## config.mk

```make
export PLATFORM = asap7
export DESIGN_NAME = mult_wb_sched_flat
export DESIGN_NICKNAME = d
export VERILOG_FILES = /design/src/rtl/mult_wb_sched_if.sv /design/src/rtl/mult_wb_sched.sv /design/src/flat_wrapper.sv
export SDC_FILE = /design/constraint.sdc
export NUM_CORES = 1
export LEC_CHECK = 0
export BUFFER_PORTS_ARGS = -buffer_cell BUFx4_ASAP7_75t_R
export CAP_MARGIN = 20
export CORE_MARGIN = 1
export CORE_UTILIZATION = 35
export CORNER = TC
export CTS_CLUSTER_DIAMETER = 25
export DETAILED_ROUTE_END_ITERATION = 10
export HOLD_SLACK_MARGIN = 5.0
export PLACE_DENSITY = 0.7
export RECOVER_POWER = 25
export SLEW_MARGIN = 20
export SYNTH_ARGS = -nofsm -noshare
export SYNTH_HDL_FRONTEND = slang
export SYNTH_SLANG_ARGS = --single-unit
```

## constraint.sdc

```tcl
# times in ps, capacitances in fF
create_clock -name clk -period 450 [get_ports clk]
set_input_delay 90 -clock clk [delete_from_list [all_inputs] [get_ports clk]]
set_output_delay 90 -clock clk [all_outputs]
set_load 1 [all_outputs]
```

## src/rtl/mult_wb_sched_if.sv

```systemverilog
// Bus between the multiply writeback scheduler and its neighbours: issue handshake,
// per-slot hazard vectors, the shared regfile write port and performance counters.
`ifndef MULT_PPL_STAGE
`define MULT_PPL_STAGE 4
`endif

interface mult_wb_sched_if #(
    parameter int STAGES = `MULT_PPL_STAGE
);
    logic                    issue_valid_i;
    logic [4:0]              issue_rd_i;
    logic                    issue_ready_o;
    logic                    mult_adv_o;
    logic [31:0]             mult_result_i;
    logic [STAGES-1:0][4:0]  rd_addrs_o;
    logic [STAGES-1:0]       mult_uses_o;
    logic                    pipe_we_i;
    logic [4:0]              pipe_waddr_i;
    logic [31:0]             pipe_wdata_i;
    logic                    pipe_stall_o;
    logic                    rf_we_o;
    logic [4:0]              rf_waddr_o;
    logic [31:0]             rf_wdata_o;
    logic [31:0]             perf_issue_o;
    logic [31:0]             perf_wait_o;

    modport slave (
        input  issue_valid_i, issue_rd_i, mult_result_i,
        input  pipe_we_i, pipe_waddr_i, pipe_wdata_i,
        output issue_ready_o, mult_adv_o, rd_addrs_o, mult_uses_o,
        output pipe_stall_o, rf_we_o, rf_waddr_o, rf_wdata_o,
        output perf_issue_o, perf_wait_o
    );

    modport master (
        output issue_valid_i, issue_rd_i, mult_result_i,
        output pipe_we_i, pipe_waddr_i, pipe_wdata_i,
        input  issue_ready_o, mult_adv_o, rd_addrs_o, mult_uses_o,
        input  pipe_stall_o, rf_we_o, rf_waddr_o, rf_wdata_o,
        input  perf_issue_o, perf_wait_o
    );
endinterface

```

## src/rtl/mult_wb_sched.sv

```systemverilog
// Multiply issue/writeback scheduler: per-stage rd tracking, regfile write-port arbitration
// with starvation bound. Define MULT_PERF_EN to build the issue/wait performance counters.
`ifndef MULT_PPL_STAGE
`define MULT_PPL_STAGE 4
`endif

module mult_wb_sched #(
    parameter int STAGES       = `MULT_PPL_STAGE,
    parameter int STARVE_LIMIT = 3
) (
    input  logic              clk,
    input  logic              rst,
    mult_wb_sched_if.slave    bus
);
    localparam int CW = (STARVE_LIMIT > 0) ? $clog2(STARVE_LIMIT + 1) : 1;

    logic [STAGES-1:0]       slot_v_reg;
    logic [STAGES-1:0]       slot_v_next;
    logic [STAGES-1:0][4:0]  slot_rd_reg;
    logic [STAGES-1:0][4:0]  slot_rd_next;
    logic [CW-1:0]           starve_cnt_reg;
    logic [CW-1:0]           starve_cnt_next;

    logic pipe_req;
    logic last;
    logic starved;
    logic mult_win;
    logic adv;
    logic issue_take;

    assign pipe_req   = bus.pipe_we_i && (bus.pipe_waddr_i != 5'd0);
    assign last       = slot_v_reg[STAGES-1];
    assign starved    = (starve_cnt_reg == CW'(STARVE_LIMIT));
    assign mult_win   = last && (!pipe_req || starved);
    assign adv        = !last || mult_win;
    // rd==0 is acknowledged but never tracked, so it can neither stall nor write
    assign issue_take = bus.issue_valid_i && (bus.issue_rd_i != 5'd0);

    assign slot_v_next[0]  = issue_take;
    assign slot_rd_next[0] = issue_take ? bus.issue_rd_i : 5'd0;

    generate
        for (genvar gi = 1; gi < STAGES; gi++) begin : g_shift
            assign slot_v_next[gi]  = slot_v_reg[gi-1];
            assign slot_rd_next[gi] = slot_rd_reg[gi-1];
        end
    endgenerate

    always_ff @(posedge clk or negedge rst) begin
        if (!rst) begin
            slot_v_reg  <= '0;
            slot_rd_reg <= '0;
        end else if (adv) begin
            slot_v_reg  <= slot_v_next;
            slot_rd_reg <= slot_rd_next;
        end
    end

    always_comb begin
        starve_cnt_next = starve_cnt_reg;
        if (mult_win)
            starve_cnt_next = '0;
        else if (last && !starved)
            starve_cnt_next = starve_cnt_reg + CW'(1);
    end

    always_ff @(posedge clk or negedge rst) begin
        if (!rst)
            starve_cnt_reg <= '0;
        else
            starve_cnt_reg <= starve_cnt_next;
    end

    always_comb begin
        bus.rf_we_o    = 1'b0;
        bus.rf_waddr_o = 5'd0;
        bus.rf_wdata_o = 32'd0;
        if (mult_win) begin
            bus.rf_we_o    = 1'b1;
            bus.rf_waddr_o = slot_rd_reg[STAGES-1];
            bus.rf_wdata_o = bus.mult_result_i;
        end else if (pipe_req) begin
            bus.rf_we_o    = 1'b1;
            bus.rf_waddr_o = bus.pipe_waddr_i;
            bus.rf_wdata_o = bus.pipe_wdata_i;
        end
    end

    assign bus.issue_ready_o = adv;
    assign bus.mult_adv_o    = adv;
    assign bus.pipe_stall_o  = mult_win && pipe_req;
    assign bus.mult_uses_o   = slot_v_reg;
    assign bus.rd_addrs_o    = slot_rd_reg;

`ifdef MULT_PERF_EN
    logic [31:0] perf_issue_reg;
    logic [31:0] perf_wait_reg;

    always_ff @(posedge clk or negedge rst) begin
        if (!rst) begin
            perf_issue_reg <= 32'd0;
            perf_wait_reg  <= 32'd0;
        end else begin
            if (adv && issue_take)
                perf_issue_reg <= perf_issue_reg + 32'd1;
            if (!adv)
                perf_wait_reg <= perf_wait_reg + 32'd1;
        end
    end

    assign bus.perf_issue_o = perf_issue_reg;
    assign bus.perf_wait_o  = perf_wait_reg;
`else
    assign bus.perf_issue_o = 32'd0;
    assign bus.perf_wait_o  = 32'd0;
`endif

endmodule
```

## src/flat_wrapper.sv

```systemverilog
// flat-port wrapper written by rule: the top's interface ports become plain ports
module mult_wb_sched_flat 
#(
    parameter int STAGES       = `MULT_PPL_STAGE,
    parameter int STARVE_LIMIT = 3
)
  (clk, rst, bus_issue_valid_i, bus_issue_rd_i, bus_mult_result_i, bus_pipe_we_i, bus_pipe_waddr_i, bus_pipe_wdata_i, bus_issue_ready_o, bus_mult_adv_o, bus_rd_addrs_o, bus_mult_uses_o, bus_pipe_stall_o, bus_rf_we_o, bus_rf_waddr_o, bus_rf_wdata_o, bus_perf_issue_o, bus_perf_wait_o);
  mult_wb_sched_if #(.STAGES(STAGES)) bus_i ();
  input  logic clk;
  input  logic rst;
  input wire logic [$bits(bus_i.issue_valid_i)-1:0] bus_issue_valid_i;
  input wire logic [$bits(bus_i.issue_rd_i)-1:0] bus_issue_rd_i;
  input wire logic [$bits(bus_i.mult_result_i)-1:0] bus_mult_result_i;
  input wire logic [$bits(bus_i.pipe_we_i)-1:0] bus_pipe_we_i;
  input wire logic [$bits(bus_i.pipe_waddr_i)-1:0] bus_pipe_waddr_i;
  input wire logic [$bits(bus_i.pipe_wdata_i)-1:0] bus_pipe_wdata_i;
  output wire logic [$bits(bus_i.issue_ready_o)-1:0] bus_issue_ready_o;
  output wire logic [$bits(bus_i.mult_adv_o)-1:0] bus_mult_adv_o;
  output wire logic [$bits(bus_i.rd_addrs_o)-1:0] bus_rd_addrs_o;
  output wire logic [$bits(bus_i.mult_uses_o)-1:0] bus_mult_uses_o;
  output wire logic [$bits(bus_i.pipe_stall_o)-1:0] bus_pipe_stall_o;
  output wire logic [$bits(bus_i.rf_we_o)-1:0] bus_rf_we_o;
  output wire logic [$bits(bus_i.rf_waddr_o)-1:0] bus_rf_waddr_o;
  output wire logic [$bits(bus_i.rf_wdata_o)-1:0] bus_rf_wdata_o;
  output wire logic [$bits(bus_i.perf_issue_o)-1:0] bus_perf_issue_o;
  output wire logic [$bits(bus_i.perf_wait_o)-1:0] bus_perf_wait_o;
  assign bus_i.issue_valid_i = bus_issue_valid_i;
  assign bus_i.issue_rd_i = bus_issue_rd_i;
  assign bus_i.mult_result_i = bus_mult_result_i;
  assign bus_i.pipe_we_i = bus_pipe_we_i;
  assign bus_i.pipe_waddr_i = bus_pipe_waddr_i;
  assign bus_i.pipe_wdata_i = bus_pipe_wdata_i;
  assign bus_issue_ready_o = bus_i.issue_ready_o;
  assign bus_mult_adv_o = bus_i.mult_adv_o;
  assign bus_rd_addrs_o = bus_i.rd_addrs_o;
  assign bus_mult_uses_o = bus_i.mult_uses_o;
  assign bus_pipe_stall_o = bus_i.pipe_stall_o;
  assign bus_rf_we_o = bus_i.rf_we_o;
  assign bus_rf_waddr_o = bus_i.rf_waddr_o;
  assign bus_rf_wdata_o = bus_i.rf_wdata_o;
  assign bus_perf_issue_o = bus_i.perf_issue_o;
  assign bus_perf_wait_o = bus_i.perf_wait_o;
  mult_wb_sched #(.STAGES(STAGES), .STARVE_LIMIT(STARVE_LIMIT)) u_core (.clk(clk), .rst(rst), .bus(bus_i));
endmodule
```

==> impl_metrics.ini, run 1 <==
[sta]
final.setup_skew_ps = 4.91
rsz0062_at_grt = false
setup_violations = 0
slew_viol_final = 0
slew_headroom = 0.625
hold_violations = 0
layout_min_cycle_time_ps = 426
finalCritPeriodShare = 0.946
final.setup.tns_ps = 0
worst_slack_ps = 24.2
max_freq_mhz = 2350
tightestPinTransition_ps = 120

[worst_setup_path]
cp_num_buf_inv = 1
cp_slowest_stage_delay_ps = 85
cp.arrival_ps = 336
end_kind = primary output
critPathKind = flip-flop to primary output
path_depth = 5
start_kind = flip-flop
crit_chain = OR3x1, NAND3x2, AND3x1, AO21x1, BUFx4
cp_max_fo = 32
r2r_slack_ps = 147
timing.rr.start = u_core.bus.mult_uses_o[3]
required_ps = 360
r2r_cells = 5
cp_top_family = simple AND/OR/NAND/NOR gates
rr_endpoint = u_core.bus.rd_addrs_o[3]
critPathSlowestCell = DFFASRHQNx1

[status]
status = complete, no violations

[die]
coreArea_um2 = 86.8
initial_core_util = 0.364
rows = 34
dieWidth_um = 11.5
die_h_um = 11.5
ios = 207
die_area_um2 = 132

[cts]
clk_pin_slew_ps = 41
clock_path_buffers = 2
clk_latency_ps = 50
post-cts-setup-buffers = 0
cts-root-buf = BUFx2
hold_buffers = 0
cts.sinks = 26
cts-resized-gates = 0
cts_tree = done
cts-htree-levels = 1
cts_buffers = 3

[placed_design]
place_congestion = 0.536
port_buffers = 142
dp.cells = 497
dp_slack_ps = 34.0
dp_hpwl_um = 729

[synthesis]
syn_inst = 292
synth_cell_types = 23
yosysWarnings = 1
syn_area_um2 = 31.6
ys_ff_latch = 26
syn_avg_cell_area_um2 = 0.108
yosysSeqAreaShare = 0.312
async_flop_share = 1.00
ys.flop_type = DFFASRHQNx1

[detailed_routing]
avgViaCountPerCell = 5.65
ant_nets = 0
first_pass_iters = 4
wire_per_inst_um = 1.74
drtIter0Drc = 84
drcViolationCount = 0
vias = 2824
finalWirelength_um = 868

[grt]
use_m4 = 0.0418
grt_pass1_vias = 2596
grt_overflow = 0
track_usage = 0.0766
m2_usage = 0.174
grt_use_m3 = 0.133
grt_pass1_wl_um = 1330
busiest_layer = M2
grt_max_degree = 42

[flow_run]
maxCapViolCount = 0

[power_and_ir_drop]
vdd_drop_max_uv = 2490
power_mw = 0.446
p_leak_nw = 33.9
power_density_nw_per_um2 = 9920

[layout]
instances_no_fill = 500
area_delta_synth_final_pct = 42.6
layout_commonest_cell = BUFx4
multi_input_area_um2 = 12.7
regArea_um2 = 9.86
fillers = 497
drive_above_1_share = 0.400
layout.nets = 512
num_antenna_cells = 0
largest_reg_flops = 20
layout_common_cells = BUFx4, TIELOx1, AO21x1

[min_path]
hold_class = primary input to async pin
cell usage after synthesis (4+ instances only):
| cell | n | area share |
|---|---|---|
| DFFASRHQNx1 | 26 | 0.31 |
| BUFx6f | 4 | 0.018 |
| BUFx2 | 89 | 0.21 |
| NAND2x1 | 17 | 0.047 |
| OA21x2 | 18 | 0.058 |
| INVx1 | 33 | 0.046 |
| AO22x1 | 5 | 0.021 |
| OAI21x1 | 6 | 0.022 |
| OR3x1 | 7 | 0.019 |
| BUFx3 | 4 | 0.011 |
| AND3x1 | 34 | 0.094 |
| AO21x1 | 35 | 0.097 |
layout make-up:
type                       count  area share
timing repair buffer         146       0.329
tie                           90      0.0875
inverter                      34      0.0334
sequential                    26       0.219
multi-input combinational    133       0.282
clock buffer                   3     0.00486
tap                           68      0.0441
worst reg2reg max path: stages, from the launching register on:
cell and delay, ps:
DFFASRHQNx1 85, OR3x1 52, AND4x2 31, BUFx3 55, OR3x1 52, OAI21x1 10
through the flow:
| stage | utilization | hold WS, ps | instance area [um^2] |
|---|---|---|---|
| global route | 0.519 | 47.5 | 45.0 |
| floorplan | - | 54.7 | 35.4 |
| finish | 0.519 | 47.7 | 45.0 |
| CTS | 0.519 | 41.7 | 45.0 |
| global placement | 0.517 | 56.3 | 44.8 |
| detailed placement | 0.517 | 56.8 | 44.8 |
kinds of logic after synthesis:
group / count (synthesis) / synth area share
AND/OR/NAND/NOR: 67 / 0.197
other: 2 / 0.00277
AO/OA/AOI/OAI: 66 / 0.206
buffers and inverters: 131 / 0.283
flip-flops: 26 / 0.312
routing by layer:
metal  wire (um)  part of all wire  up-vias
M1             -                 -     1062
M2           300              0.35     1403
M7             0                 0        -
M4           150              0.17       92
M6             0                 0        0
M5            59             0.068        0
M3           357              0.41      267
worst max path at each step:
stage / start / end / slack, ps
after floorplan: bus_pipe_waddr_i[2] / bus_rf_wdata_o[23] / 107
after global placement: bus_pipe_waddr_i[2] / bus_rf_wdata_o[22] / 36
after detailed placement: bus_pipe_waddr_i[2] / bus_rf_wdata_o[31] / 34
after CTS: u_core.bus.mult_uses_o[3] / bus_rf_wdata_o[20] / 27
after global routing: u_core.bus.mult_uses_o[3] / bus_rf_wdata_o[20] / 8
final: u_core.bus.mult_uses_o[3] / bus_rf_wdata_o[20] / 24
power by group:
part / total (mW) / internal, mW / switching (mW) / leakage (nW)
combinational: 0.286 / 0.168 / 0.118 / 29.1
sequential: 0.134 / 0.110 / 0.0246 / 4.54
clock: 0.0260 / 0.00701 / 0.0190 / 0.205
total: 0.446 / 0.284 / 0.162 / 33.9
Power figures use the tool's default switching activity.
==> run 2, diff against run 1 <==
CORE_MARGIN = 3   (was 1)
==> impl_metrics.ini, run 2 (synthesized netlist as in run 1, its figures left out) <==
[placed_design]
port_buffers = 142
dp.cells = 498
post_dp_cell_area_um2 = 45.0
dp_slack_ps = 31.8
place_congestion = 0.540
dp_hpwl_um = 1160

[cts]
clk_latency_ps = 49
clk_pin_slew_ps = 40
cts_tree = done
post-cts-setup-buffers = 0
hold_buffers = 0
cts_buffers = 3
cts-resized-gates = 0
cts.sinks = 26
cts-root-buf = BUFx2
cts-htree-levels = 1
clock_path_buffers = 2

[worst_setup_path]
critPathSlowestCell = DFFASRHQNx1
cp.arrival_ps = 330
required_ps = 360
cp_max_fo = 24
start_kind = flip-flop
critPathKind = flip-flop to primary output
crit_chain = OR3x1, NAND3x2, BUFx6f, AND3x1, AO21x1, BUFx4
end_kind = primary output
r2r_slack_ps = 151
cp_slowest_stage_delay_ps = 85

[detailed_routing]
finalWirelength_um = 1290
first_pass_iters = 4
ant_nets = 0
drcViolationCount = 0
avgViaCountPerCell = 5.67
wire_per_inst_um = 2.58
vias = 2841
drtIter0Drc = 46

[die]
die_h_um = 15.5
rows = 34
die_area_um2 = 240
dieWidth_um = 15.5
coreArea_um2 = 86.8
ios = 207
initial_core_util = 0.364

[power_and_ir_drop]
p_leak_nw = 34.1
power_mw = 0.454
power_density_nw_per_um2 = 10000
vdd_drop_max_uv = 2540

[layout]
postLayoutCoreUtil = 0.521
layout.nets = 513
drive_above_1_share = 0.402
num_antenna_cells = 0
fin_area_um2 = 45.2
area_delta_synth_final_pct = 43.2
layout_commonest_cell = BUFx4
instances_no_fill = 501
largest_reg_flops = 20
layout_common_cells = BUFx4, TIELOx1, AO21x1

[sta]
final.setup_skew_ps = 4.31
worst_slack_ps = 29.8
final.setup.tns_ps = 0
layout_min_cycle_time_ps = 420
slew_headroom = 0.645
rsz0062_at_grt = false
finalCritPeriodShare = 0.934
setup_violations = 0
whs_ps = 49.6
hold_violations = 0
slew_viol_final = 0
max_freq_mhz = 2380
tightestPinTransition_ps = 114

[grt]
track_usage = 0.0609
grt_pass1_vias = 2572
grt_overflow = 0
grt_max_degree = 42
grt_pass1_wl_um = 1790

[status]
status = complete, no violations

[min_path]
hold_class = primary input to async pin

[flow_run]
maxCapViolCount = 0
run 2: cell types whose count changed in the layout (fill, tap and decap cells not counted), sizes merged:
| cell | delta |
|---|---|
| BUF | +1 |
run 2: critical path, delay by kind of cell, from the launching register on:
| family | cells | cell delay, ps |
|---|---|---|
| AND/OR/NAND/NOR | 3 | 114 |
| buffers and inverters | 2 | 58 |
| flip-flops | 1 | 85 |
| AO/OA/AOI/OAI | 1 | 16 |
run 2: area by class of cell:
class / count / area, um^2
multi-input combinational: 133 / 12.7
fill: 523 / 41.6
sequential: 26 / 9.86
timing repair buffer: 147 / 15.0
clock buffer: 3 / 0.219
inverter: 34 / 1.50
tap: 68 / 1.98
tie: 90 / 3.94
run 2: power by group:
| group | total, mW | switching (mW) | internal, mW |
|---|---|---|---|
| Combinational | 0.293 | 0.124 | 0.169 |
| Clock | 0.0259 | 0.0189 | 0.00702 |
| Sequential | 0.134 | 0.0246 | 0.110 |
run 2: worst paths after layout:
| check | from | to | depth (start not counted) |
|---|---|---|---|
| worst max-delay path | u_core.bus.mult_uses_o[3] | bus_rf_wdata_o[23] | 6 |
| max in group asynchronous | rst | u_core.bus.rd_addrs_o[14] | 1 |
| min in group clk | u_core.bus.rd_addrs_o[3] | u_core.bus.rd_addrs_o[3] | 1 |
| worst min-delay path | rst | u_core.bus.mult_uses_o[0] | 1 |
| worst max register to register | u_core.bus.mult_uses_o[3] | u_core.bus.rd_addrs_o[2] | 5 |
| worst min register to register | u_core.bus.rd_addrs_o[3] | u_core.bus.rd_addrs_o[3] | 1 |
run 2: layer usage:
metal  wire, um  up-vias  share of wire  GRT usage
M7            0        -              0          0
M6            0        0              0          0
M5          152        0           0.12     0.0378
M4          262       93           0.20     0.0617
M3          441      272           0.34     0.0927
M2          435     1412           0.34      0.115
M1            -     1064              -          -
